<file path="src/rtl/fsm_pkg.sv">
`default_nettype none
// ============================================================================
// Module      : fsm_pkg
// Description : State type, state width and default parameters for fsm_dbnc.
// Revision    : 1.0 - initial release
// ============================================================================
package fsm_pkg;

    localparam int c_state_w = 3;

    typedef enum logic [c_state_w-1:0] {
        ST_IDLE = 3'd0,
        ST_LOW  = 3'd1,
        ST_RISE = 3'd2,
        ST_HIGH = 3'd3,
        ST_FALL = 3'd4
    } state_t;

    localparam int c_def_cnt_w     = 4;
    localparam int c_def_rise_cnt  = 3;
    localparam int c_def_fall_cnt  = 3;
    localparam int c_def_stuck_cnt = 255;

endpackage : fsm_pkg
`default_nettype wire

</file>
<file path="src/rtl/fsm_sat_cnt.sv">
`default_nettype none
// ============================================================================
// Module      : fsm_sat_cnt
// Description : Saturating up-counter with synchronous clear.
// Revision    : 1.0 - initial release
// ============================================================================
module fsm_sat_cnt #(
    parameter int              WIDTH = 16,
    parameter logic [WIDTH-1:0] MAX  = '1
) (
    input  logic             clk,
    input  logic             rst,
    input  logic             clr,
    input  logic             inc,
    output logic [WIDTH-1:0] count
);

    logic [WIDTH-1:0] r_count;

    always_ff @(posedge clk) begin
        if (rst || clr) begin
            r_count <= '0;
        end else if (inc && (r_count != MAX)) begin
            r_count <= r_count + WIDTH'(1);
        end
    end

    assign count = r_count;

endmodule : fsm_sat_cnt
`default_nettype wire

</file>
<file path="src/rtl/fsm_dbnc.sv">
`default_nettype none
// ============================================================================
// Module      : fsm_dbnc
// Description : Debounce / edge-qualify FSM with filtered level and edge pulses.
//               Optional HIGH-dwell 'stuck' flag built when FSM_DBNC_STUCK_EN
//               is defined.
// Revision    : 1.0 - initial release
// ============================================================================
module fsm_dbnc
    import fsm_pkg::*;
#(
    parameter int CNT_W     = c_def_cnt_w,
    parameter int RISE_CNT  = c_def_rise_cnt,
    parameter int FALL_CNT  = c_def_fall_cnt,
    parameter int STUCK_CNT = c_def_stuck_cnt
) (
    input  logic                 mclk,
    input  logic                 mreset,
    input  logic                 en,
    input  logic                 a,
    output logic                 level,
    output logic                 rise_p,
    output logic                 fall_p,
    output logic [c_state_w-1:0] state_o,
    output logic                 stuck
);

    localparam logic [CNT_W-1:0] c_rise_thr = CNT_W'(RISE_CNT);
    localparam logic [CNT_W-1:0] c_fall_thr = CNT_W'(FALL_CNT);
    localparam logic [CNT_W-1:0] c_one      = CNT_W'(1);

    state_t           r_state;
    state_t           w_next;
    logic [CNT_W-1:0] r_cnt;
    logic [CNT_W-1:0] w_cnt;
    logic [CNT_W-1:0] w_cnt_inc;
    logic             w_rise;
    logic             w_fall;
    logic             r_level;
    logic             r_rise_p;
    logic             r_fall_p;

    assign w_cnt_inc = r_cnt + c_one;

    always_comb begin
        w_next = r_state;
        w_cnt  = r_cnt;
        w_rise = 1'b0;
        w_fall = 1'b0;
        if (!en) begin
            // Disable wins even over a threshold reached on this edge.
            w_next = ST_IDLE;
            w_cnt  = '0;
        end else begin
            case (r_state)
                ST_IDLE: begin
                    w_cnt  = '0;
                    w_next = a ? ST_HIGH : ST_LOW;
                end
                ST_LOW: begin
                    w_cnt = '0;
                    if (a) begin
                        if (c_rise_thr == c_one) begin
                            w_next = ST_HIGH;
                            w_rise = 1'b1;
                        end else begin
                            w_next = ST_RISE;
                            w_cnt  = c_one;
                        end
                    end
                end
                ST_RISE: begin
                    if (!a) begin
                        w_next = ST_LOW;
                        w_cnt  = '0;
                    end else if (w_cnt_inc == c_rise_thr) begin
                        w_next = ST_HIGH;
                        w_rise = 1'b1;
                        w_cnt  = '0;
                    end else begin
                        w_cnt = w_cnt_inc;
                    end
                end
                ST_HIGH: begin
                    w_cnt = '0;
                    if (!a) begin
                        if (c_fall_thr == c_one) begin
                            w_next = ST_LOW;
                            w_fall = 1'b1;
                        end else begin
                            w_next = ST_FALL;
                            w_cnt  = c_one;
                        end
                    end
                end
                ST_FALL: begin
                    if (a) begin
                        w_next = ST_HIGH;
                        w_cnt  = '0;
                    end else if (w_cnt_inc == c_fall_thr) begin
                        w_next = ST_LOW;
                        w_fall = 1'b1;
                        w_cnt  = '0;
                    end else begin
                        w_cnt = w_cnt_inc;
                    end
                end
                default: begin
                    w_next = ST_IDLE;
                    w_cnt  = '0;
                end
            endcase
        end
    end

    always_ff @(posedge mclk) begin
        if (mreset) begin
            r_state  <= ST_IDLE;
            r_cnt    <= '0;
            r_level  <= 1'b0;
            r_rise_p <= 1'b0;
            r_fall_p <= 1'b0;
        end else begin
            r_state  <= w_next;
            r_cnt    <= w_cnt;
            r_level  <= (w_next == ST_HIGH) || (w_next == ST_FALL);
            r_rise_p <= w_rise;
            r_fall_p <= w_fall;
        end
    end

    assign level   = r_level;
    assign rise_p  = r_rise_p;
    assign fall_p  = r_fall_p;
    assign state_o = r_state;

`ifdef FSM_DBNC_STUCK_EN
    localparam logic [15:0] c_stuck_max = 16'(STUCK_CNT);

    logic        w_next_high;
    logic [15:0] w_dwell;
    logic        r_stuck;

    assign w_next_high = (w_next == ST_HIGH);

    // Counter holds the number of HIGH cycles so far, including the one
    // being entered, so 'stuck' lands on HIGH cycle STUCK_CNT+1.
    fsm_sat_cnt #(
        .WIDTH (16),
        .MAX   (c_stuck_max)
    ) u_dwell (
        .clk   (mclk),
        .rst   (mreset),
        .clr   (!w_next_high),
        .inc   (w_next_high),
        .count (w_dwell)
    );

    always_ff @(posedge mclk) begin
        if (mreset) begin
            r_stuck <= 1'b0;
        end else begin
            r_stuck <= w_next_high && (w_dwell == c_stuck_max);
        end
    end

    assign stuck = r_stuck;
`else
    logic w_unused_stuck;
    assign w_unused_stuck = (STUCK_CNT != 0);
    assign stuck          = 1'b0;
`endif

endmodule : fsm_dbnc
`default_nettype wire

</file>
<file path="config.mk">
export PLATFORM = ihp-sg13g2
export DESIGN_NAME = fsm_dbnc
export DESIGN_NICKNAME = d
export VERILOG_FILES = /design/src/rtl/fsm_pkg.sv /design/src/rtl/fsm_sat_cnt.sv /design/src/rtl/fsm_dbnc.sv
export SDC_FILE = /design/constraint.sdc
export NUM_CORES = 1
export LEC_CHECK = 0
export ABC_AREA = 1
export BUFFER_PORTS_ARGS = -buffer_cell sg13g2_buf_2
export CORE_AREA = 20 20 83 86
export DETAILED_ROUTE_END_ITERATION = 8
export DIE_AREA = 0 0 103 106
export PLACE_DENSITY = 0.52
export SLEW_MARGIN = 20
export SYNTH_ARGS = -nofsm -noshare
export SYNTH_HDL_FRONTEND = slang
export SYNTH_SLANG_ARGS = --single-unit
</file>
<file path="constraint.sdc">
create_clock -name mclk -period 2.3 [get_ports mclk]
set_clock_uncertainty 0.1 [all_clocks]
set_input_delay 0.345 -clock mclk [delete_from_list [all_inputs] [get_ports mclk]]
set_output_delay 0.345 -clock mclk [all_outputs]
set_load 0.005 [all_outputs]
</file>
==> results of run 1 <==
worst max-delay path, cell delays in order (launching register included):
cell and delay, ns:
dfrbpq_1 0.25, nor2_2 0.12, nand3_1 0.14, o21ai_1 0.09, nor2b_2 0.15, nor2b_1 0.10
kinds of logic (layout without fill, tap and decap cells):
kind of cell | count (synthesis) | after routing | synth area share, %
AND/OR/NAND/NOR | 42 | 42 | 35.17
flip-flops | 10 | 10 | 49.72
AO/OA/AOI/OAI | 8 | 8 | 7.366
buffers and inverters | 7 | 18 | 4.788
other | 2 | 11 | 1.473
XOR/XNOR | 1 | 1 | 1.473
cells in the mapped netlist:
library cell,number
nor2_1,5
nor2b_2,1
o21ai_1,4
nor2b_1,3
and2_1,3
dfrbpq_1,10
nor2_2,1
xnor2_1,1
tielo,1
inv_1,2
nand2b_1,1
buf_1,1
nor3_1,3
nand2_1,17
a21oi_1,4
tiehi,1
inv_2,4
nand3_1,8
flip-flops by register name, indices dropped and copies added (netlist names):
name	count
rise_p	1
fall_p	1
r_cnt	4
level	1
state_o	3
layout make-up:
class                           count  area (µm²)  share of cell area, %
Sequential cell                    10       489.9                  42.52
Multi-Input combinational cell     51       433.6                  37.64
Timing Repair Buffer                9       81.65                  7.087
Tie cell                           11       79.83                  6.929
Inverter                            6       39.92                  3.465
Clock buffer                        3       27.22                  2.362
final timing paths:
path / from / endpoint / slack, ns / cells past startpoint
max: state_o[1] / r_cnt[1] / 1.23 / 5
min: r_cnt[3] / r_cnt[3] / 0.27 / 2
max reg2reg: state_o[1] / r_cnt[1] / 1.23 / 5
min reg2reg: r_cnt[3] / r_cnt[3] / 0.27 / 2
stage by stage:
step                util [%]  hold slack (ns)  instances  power, mW
finish                 30.53           0.2668         90     0.3183
global route           30.53           0.2934         90     0.3290
CTS                    30.53           0.2708         90     0.3216
detailed placement     29.81           0.2488         87     0.2614
global placement       29.81           0.2631         87     0.2615
floorplan                  -           0.2253         79     0.2552
power by group:
part,internal (mW),switching [mW],total (mW)
clock network,0.0259,0.0346,0.0607
logic,0.00734,0.0110,0.0183
registers,0.237,0.00225,0.239
total,0.270,0.0479,0.318
routing by layer:
metal / vias up / GRT usage (%) / routed length [µm]
Metal5: - / 0 / 0
Metal1: 259 / - / -
Metal2: 206 / 4.966 / 750
Metal4: 0 / 0 / 0
Metal3: 0 / 4.180 / 790
==> flow_summary.json, run 1 <==
{
  "insertion_delay_ns": 0.16,
  "totalWireLength_um": 1540,
  "drc": 0,
  "status": "finished clean",
  "drtIter0Drc": 30,
  "yosysSeqAreaShare_pct": 49.72,
  "vias_per_cell": 5.167,
  "cp.arrival_ns": 1.01,
  "wl_per_cell_um": 17.11,
  "synthToLayoutAreaGrowth_pct": 16.94,
  "synth_area_um2": 985.2,
  "first_global_vias": 492,
  "criticalPathCategory": "register to register",
  "cts_tree": "built",
  "portBuffers": 9,
  "synth_top_area_share_pct": 49.72,
  "post_dp_cell_area_um2": 1125,
  "grt_setup_unrepaired": "no",
  "dp_slack_ns": 1.118,
  "fin_crit_ns": 1.068,
  "cts_buffer_depth": 2,
  "slew_headroom_pct": 93.14,
  "yosys.area.top_type": "dfrbpq_1",
  "drv_fanout": 0,
  "maxCapViolCount": 0,
  "hold_class": "register to register",
  "final_net_count": 96,
  "final_area_um2": 1152,
  "worst_pin_slew_ns": 0.1721,
  "core_um2": 3774,
  "cts_made_buffers": 3,
  "setup_viol": 0,
  "crit_path_start_kind": "register",
  "cts_sinks": 10,
  "initial_core_util_pct": 26.11,
  "htree_levels": 1,
  "num-fill-cells": 270,
  "clock.fmax_mhz": 936.1,
  "antenna_found_initial": 0,
  "synthTopCellsByArea": "dfrbpq_1 (50%), nand2_1 (13%), nand3_1 (7.4%)",
  "crit_path_end_kind": "register",
  "gp_congestion": 0.5081,
  "setup_tns_ns": 0,
  "layout_common_cells": "nand2_1 (17), buf_2 (12), dfrbpq_1 (10), tiehi (10), nand3_1 (8)",
  "ys_seq_elements": 10,
  "die_height_um": 106,
  "drive_above_1_share_pct": 20.00,
  "die_area_um2": 10920,
  "cts_resized": 0,
  "cts_setup_buffers": 0,
  "worst-path-max-fanout": 8,
  "drt.antenna.violating_nets": 0,
  "syn_area_per_cell_um2": 14.07,
  "pin_count": 11,
  "finalHoldViolCount": 0,
  "yosysWarnings": 1,
  "rows": 16,
  "drt-pass1-iter-count": 3,
  "cts_hold_buf": 0,
  "grt_pass1_wl_um": 2656,
  "critPathRequiredTime_ns": 2.24,
  "period_share_pct": 46.45,
  "syn_inst": 70,
  "diodes": 0,
  "die-width_um": 103,
  "ir_drop_mv": 7.538,
  "ys_types": 18,
  "mostFrequentLayoutCell": "nand2_1",
  "cts_root_buf": "buf_2",
  "fin_ws_ns": 1.232,
  "final_max_slew_viol_count": 0,
  "grt_overflow": 0,
  "hpwl_um": 1252,
  "grt.total_usage_pct": 2.264,
  "clk_pin_slew_ns": 0.06,
  "vias": 465,
  "grt_start_max_net_pins": 9,
  "cellPowerDensity_nw_per_um2": 276.3,
  "tap_cells": 0,
  "p_leak_nw": 164.9
}
Note: power is estimated with default switching activity, not from simulation.
==> run 2: changes to the inputs <==
--- a/config.mk
+++ b/config.mk
@@ -5,7 +5,7 @@
 export SDC_FILE = /design/constraint.sdc
 export NUM_CORES = 1
 export LEC_CHECK = 0
-export ABC_AREA = 1
+export ABC_AREA = 0
 export BUFFER_PORTS_ARGS = -buffer_cell sg13g2_buf_2
 export CORE_AREA = 20 20 83 86
 export DETAILED_ROUTE_END_ITERATION = 8
==> constraint.sdc (replaced) <==
create_clock -name mclk -period 1 [get_ports mclk]
set_clock_uncertainty 0.1 [all_clocks]
set_input_delay 0.15 -clock mclk [delete_from_list [all_inputs] [get_ports mclk]]
set_output_delay 0.15 -clock mclk [all_outputs]
set_load 0.005 [all_outputs]
==> run 2 against run 1 <==
Against the previous run: critical path depth is 1 lower; die area stayed put; register-to-register slack worse by 1.1 ns; synthesized cell count is 13% lower; clock power is 130% higher; power is 130% higher; via count stayed put.
==> flow_summary.json, run 2 <==
{
  "core_um2": 3774,
  "pin_count": 11,
  "final_net_count": 94,
  "die_height_um": 106,
  "largest_register_ffs": 4,
  "largest_register": "r_cnt",
  "grt_setup_unrepaired": "no",
  "clk_pin_slew_ns": 0.06,
  "die_area_um2": 10920,
  "drive_above_1_share_pct": 21.59,
  "drt-pass1-iter-count": 4,
  "power_mw": 0.7384,
  "cp.arrival_ns": 0.84,
  "gp_congestion": 0.4605,
  "synthTopCellsByArea": "dfrbpq_1 (51%), a21oi_1 (5.6%), nand2b_1 (5.6%)",
  "synth_flop_cell": "dfrbpq_1",
  "layoutNonFillerInstCount": 88,
  "grt.total_usage_pct": 2.244,
  "slew_headroom_pct": 93.62,
  "syn_area_per_cell_um2": 15.85,
  "cellPowerDensity_nw_per_um2": 621.3,
  "synthToLayoutAreaGrowth_pct": 22.89,
  "die-width_um": 103,
  "route.metal3.wl_um": 591,
  "insertion_delay_ns": 0.16,
  "drtIter0Drc": 22,
  "p_leak_nw": 161.5,
  "crit_path_end_kind": "register",
  "worst_pin_slew_ns": 0.1600,
  "wl_metal2_um": 945,
  "wl_per_cell_um": 17.72,
  "crit_path_top_delay_cell": "dfrbpq_2",
  "fin_ws_ns": 0.08332,
  "final_max_slew_viol_count": 0,
  "finalHoldViolCount": 0,
  "synth_top_area_share_pct": 50.66,
  "ys_types": 25,
  "pwr-share-seq_pct": 74.6,
  "yosysWarnings": 1,
  "crit_path_start_kind": "register",
  "yosysSeqAreaShare_pct": 50.66,
  "drc": 0,
  "layout_common_cells": "buf_2 (12), tiehi (10), buf_1 (8)",
  "first_global_vias": 480,
  "hold_class": "input pin to register",
  "cts_made_buffers": 3,
  "switchingPower_mw": 0.1100,
  "criticalPathCategory": "register to register",
  "cts_sinks": 10,
  "rows": 16,
  "yosysMostFrequentCell": "dfrbpq_1",
  "maxCapViolCount": 0,
  "vias_per_cell": 5.284,
  "yosys.area.top_type": "dfrbpq_1",
  "status": "finished clean",
  "topRoutingLayerUsed": "Metal5",
  "period_share_pct": 91.67,
  "vias": 465,
  "synth_commonest_cells": "dfrbpq_1 (10), nor2_1 (7), a21oi_1 (6), nand2b_1 (6), nor2b_1 (4)",
  "totalWireLength_um": 1559,
  "internal_power_mw": 0.6282,
  "initial_core_util_pct": 25.62,
  "setup_tns_ns": 0,
  "dp_slack_ns": 0.07668,
  "syn_inst": 61,
  "mostFrequentLayoutCell": "buf_2",
  "grt_start_max_net_pins": 8,
  "ir_drop_mv": 1.834,
  "p_sw_share_pct": 14.90,
  "final_core_util_pct": 31.49,
  "clock.fmax_mhz": 1091,
  "synth_area_um2": 967.1,
  "cts_buffer_depth": 2,
  "antenna_found_initial": 0,
  "diodes": 0,
  "ys_seq_elements": 10,
  "portBuffers": 9,
  "worst-path-max-fanout": 5,
  "drt.antenna.violating_nets": 0,
  "cts_hold_buf": 0,
  "fin_crit_ns": 0.9167,
  "tap_cells": 0,
  "placedCellCount": 83,
  "max_stage_delay_ns": 0.21,
  "cts_tree": "built",
  "hpwl_um": 1274,
  "grt_overflow": 0,
  "htree_levels": 1,
  "cts_root_buf": "buf_2",
  "critPathRequiredTime_ns": 0.93,
  "combinationalPowerShare_pct": 6.3,
  "cp_cell_sequence": "nor2b_2 > nand2_2 > or2_1 > a221oi_1",
  "clkPwrFrac_pct": 19.0,
  "setup_viol": 0,
  "dr_wl_metal4_um": 15,
  "drv_fanout": 0,
  "grt_pass1_wl_um": 2700
}
run 2: changes by cell type after synthesis, moves of 4 or more:
| cell | delta |
|---|---|
| nand3_1 | -7 |
| nand2b_1 | +5 |
| nand2_1 | -16 |
| inv_2 | -4 |
run 2: path summary, 6_finish.rpt:
| kind | from | endpoint | slack, ns | depth (start not counted) |
|---|---|---|---|---|
| max reg2reg | r_cnt[1] | state_o[0] | 0.08 | 4 |
| min reg2reg | state_o[1] | state_o[0] | 0.21 | 1 |
| min | en | state_o[1] | 0.08 | 3 |
| max | r_cnt[1] | state_o[0] | 0.08 | 4 |
run 2: per-layer routing:
layer,GRT usage [%],vias up
Metal1,-,255
Metal2,6.667,202
Metal3,2.897,6
Metal4,0,2
Metal5,0,-
run 2: area by class of cell:
class,count,area [µm²]
clock buffer,3,27.22
inverter,2,10.89
sequential,10,495.3
tie,11,79.83
multi-input combinational,45,435.5
timing repair buffer,17,139.7
fill,267,2586
run 2: repair_timing:
item / CTS / global route
endpoints found under the setup margin: 0 / 1
gates resized for setup: 0 / 3
setup buffers: 0 / 2
run 2: critical path: cells and delay by family, from the launching register on:
kind	cells	cell delay (ns)
compound gates	1	0.12
simple gates	3	0.35
flops	1	0.21
run 2: kinds of logic after synthesis:
logic type	count (synthesis)	share of synthesized area, %
buffers and inverters	4	2.814
xor gates and xnor gates	2	3.002
other	2	1.501
and+or+nand+nor	31	29.83
DFF	10	50.66
AOI/OAI and AO/OA	12	12.19
run 2: power by group through the flow:
stage / logic (mW) / clock network, mW / registers [mW]
detailed placement: 0.0454 / 0 / 0.558
global route: 0.0540 / 0.167 / 0.550
CTS: 0.0456 / 0.151 / 0.548
floorplan: 0.0284 / 0 / 0.558
global placement: 0.0448 / 0 / 0.558
finish: 0.0468 / 0.141 / 0.551
run 2: stage by stage:
stage	cell area [µm²]	hold WS, ns
detailed placement	1141	0.2122
finish	1188	0.07674
CTS	1168	0.06839
global placement	1141	0.2074
floorplan	1032	0.1514
global route	1188	0.07121
==> run 3: changes to the inputs <==
--- a/config.mk
+++ b/config.mk
@@ -11,6 +11,7 @@
 export DETAILED_ROUTE_END_ITERATION = 8
 export DIE_AREA = 0 0 103 106
 export PLACE_DENSITY = 0.52
+export REMOVE_ABC_BUFFERS = 1
 export SLEW_MARGIN = 20
 export SYNTH_ARGS = -nofsm -noshare
 export SYNTH_HDL_FRONTEND = slang
==> run 3 against run 2 <==
Against the previous run: global-route usage is 0.067 points lower; register-to-register slack hardly changed; count of clock-buffer cells in the layout stayed put; highest routed layer is now Metal4.
==> flow_summary.json, run 3 (same netlist as run 2, synthesis figures left out) <==
{
  "wl_metal2_um": 909,
  "hold_class": "input pin to register",
  "grt_pass1_wl_um": 2498,
  "die_height_um": 106,
  "vias": 436,
  "drt-pass1-iter-count": 3,
  "drive_above_1_share_pct": 19.54,
  "cts_tree": "built",
  "drtIter0Drc": 26,
  "first_global_vias": 456,
  "setup_viol": 0,
  "r2r_start": "state_o[1]",
  "antenna_found_initial": 0,
  "hp-start": "en",
  "critPathRequiredTime_ns": 0.93,
  "fin_crit_ns": 0.9158,
  "hpwl_um": 1219,
  "clk_pin_slew_ns": 0.06,
  "cellPowerDensity_nw_per_um2": 626.5,
  "reg2reg_depth": 4,
  "drc": 0,
  "grt_start_max_net_pins": 9,
  "slew_headroom_pct": 93.48,
  "criticalPathCategory": "register to register",
  "die-width_um": 103,
  "synthToLayoutAreaGrowth_pct": 21.76,
  "worst-path-max-fanout": 5,
  "cts_hold_buf": 0,
  "largest_register_ffs": 4,
  "mostFrequentLayoutCell": "buf_2",
  "wl_per_cell_um": 17.86,
  "register_area_um2": 491.7,
  "totalWireLength_um": 1554,
  "multi_input_area_um2": 435.5,
  "htree_levels": 1,
  "grt.total_usage_pct": 2.177,
  "cts_made_buffers": 3,
  "insertion_delay_ns": 0.16,
  "hold_depth": 3,
  "diodes": 0,
  "clock.fmax_mhz": 1092,
  "largest_register": "r_cnt",
  "initial_core_util_pct": 25.62,
  "cts_sinks": 10,
  "whs_endpoint": "rise_p",
  "final_core_util_pct": 31.20,
  "die_area_um2": 10920,
  "layout_common_cells": "buf_2 (12), tiehi (10), dfrbpq_1 (9)",
  "grt_overflow": 0,
  "grt_setup_unrepaired": "no",
  "rows": 16,
  "core_um2": 3774,
  "tap_cells": 0,
  "maxCapViolCount": 0,
  "portBuffers": 9,
  "crit_path_start_kind": "register",
  "final_net_count": 93,
  "vias_per_cell": 5.011,
  "r2r-end": "r_cnt[2]",
  "cp.arrival_ns": 0.85,
  "rrSetupSlack_ns": 0.08,
  "drt.antenna.violating_nets": 0,
  "setup_tns_ns": 0,
  "p_leak_nw": 164.4,
  "worst_pin_slew_ns": 0.1636,
  "final_max_slew_viol_count": 0,
  "period_share_pct": 91.58,
  "pin_count": 11,
  "drv_fanout": 0,
  "dr_wl_metal4_um": 5,
  "cts_buffer_depth": 2,
  "route.metal3.wl_um": 639,
  "crit_path_end_kind": "register",
  "status": "finished clean",
  "gp_congestion": 0.4679,
  "finalHoldViolCount": 0,
  "ir_drop_mv": 3.685,
  "cts_root_buf": "buf_2",
  "num-fill-cells": 260
}
run 3: area by class of cell:
cell class / count / area share [%]
clock buffer: 3 / 2.311
inverter: 2 / 0.9245
multi-input combinational: 45 / 36.98
sequential: 10 / 41.76
tie: 11 / 6.780
timing repair buffer: 16 / 11.25
run 3: worst max path at each step:
| stage | from | to | slack [ns] |
|---|---|---|---|
| floorplan | state_o[1] | state_o[0] | 0.12 |
| detailed placement | state_o[1] | r_cnt[2] | 0.08 |
| global route | state_o[2] | r_cnt[2] | 0.008 |
| global placement | state_o[1] | state_o[0] | 0.06 |
| CTS | state_o[1] | r_cnt[2] | 0.06 |
| finish | state_o[1] | r_cnt[2] | 0.08 |
run 3: worst max-delay path, stage by stage (launching register included):
cell and delay [ns]:
dfrbpq_2 0.21, nor2b_2 0.15, and2_1 0.13, o21ai_1 0.11, nor2_1 0.09
run 3: report_power, final:
part	internal (mW)	total (mW)	switching, mW
Clock	0.0598	0.143	0.0827
Sequential	0.545	0.550	0.00459
Combinational	0.0215	0.0455	0.0240
run 3: metrics by stage:
step                setup slack, ns  std cells  cell area (µm²)  hold WS [ns]  power, mW
floorplan                    0.1176         68             1016        0.1087     0.5830
global placement            0.06292         83             1141        0.2363     0.6031
detailed placement          0.07957         83             1141        0.2407     0.6027
CTS                         0.05525         86             1168       0.06856     0.7409
global route               0.007946         87             1178       0.07586     0.7623
finish                      0.08420         87             1178       0.07621     0.7377
run 3: metal layers:
metal / global-route usage (%) / share of wire (%)
Metal4: 0 / 0.32
Metal3: 3.061 / 41
Metal5: 0 / 0
Metal2: 6.115 / 58
run 3: repair_timing:
item                                    in CTS  in global routing
setup buffers                                0                  1
endpoints found under the setup margin       0                  4
resized for setup                            0                  1
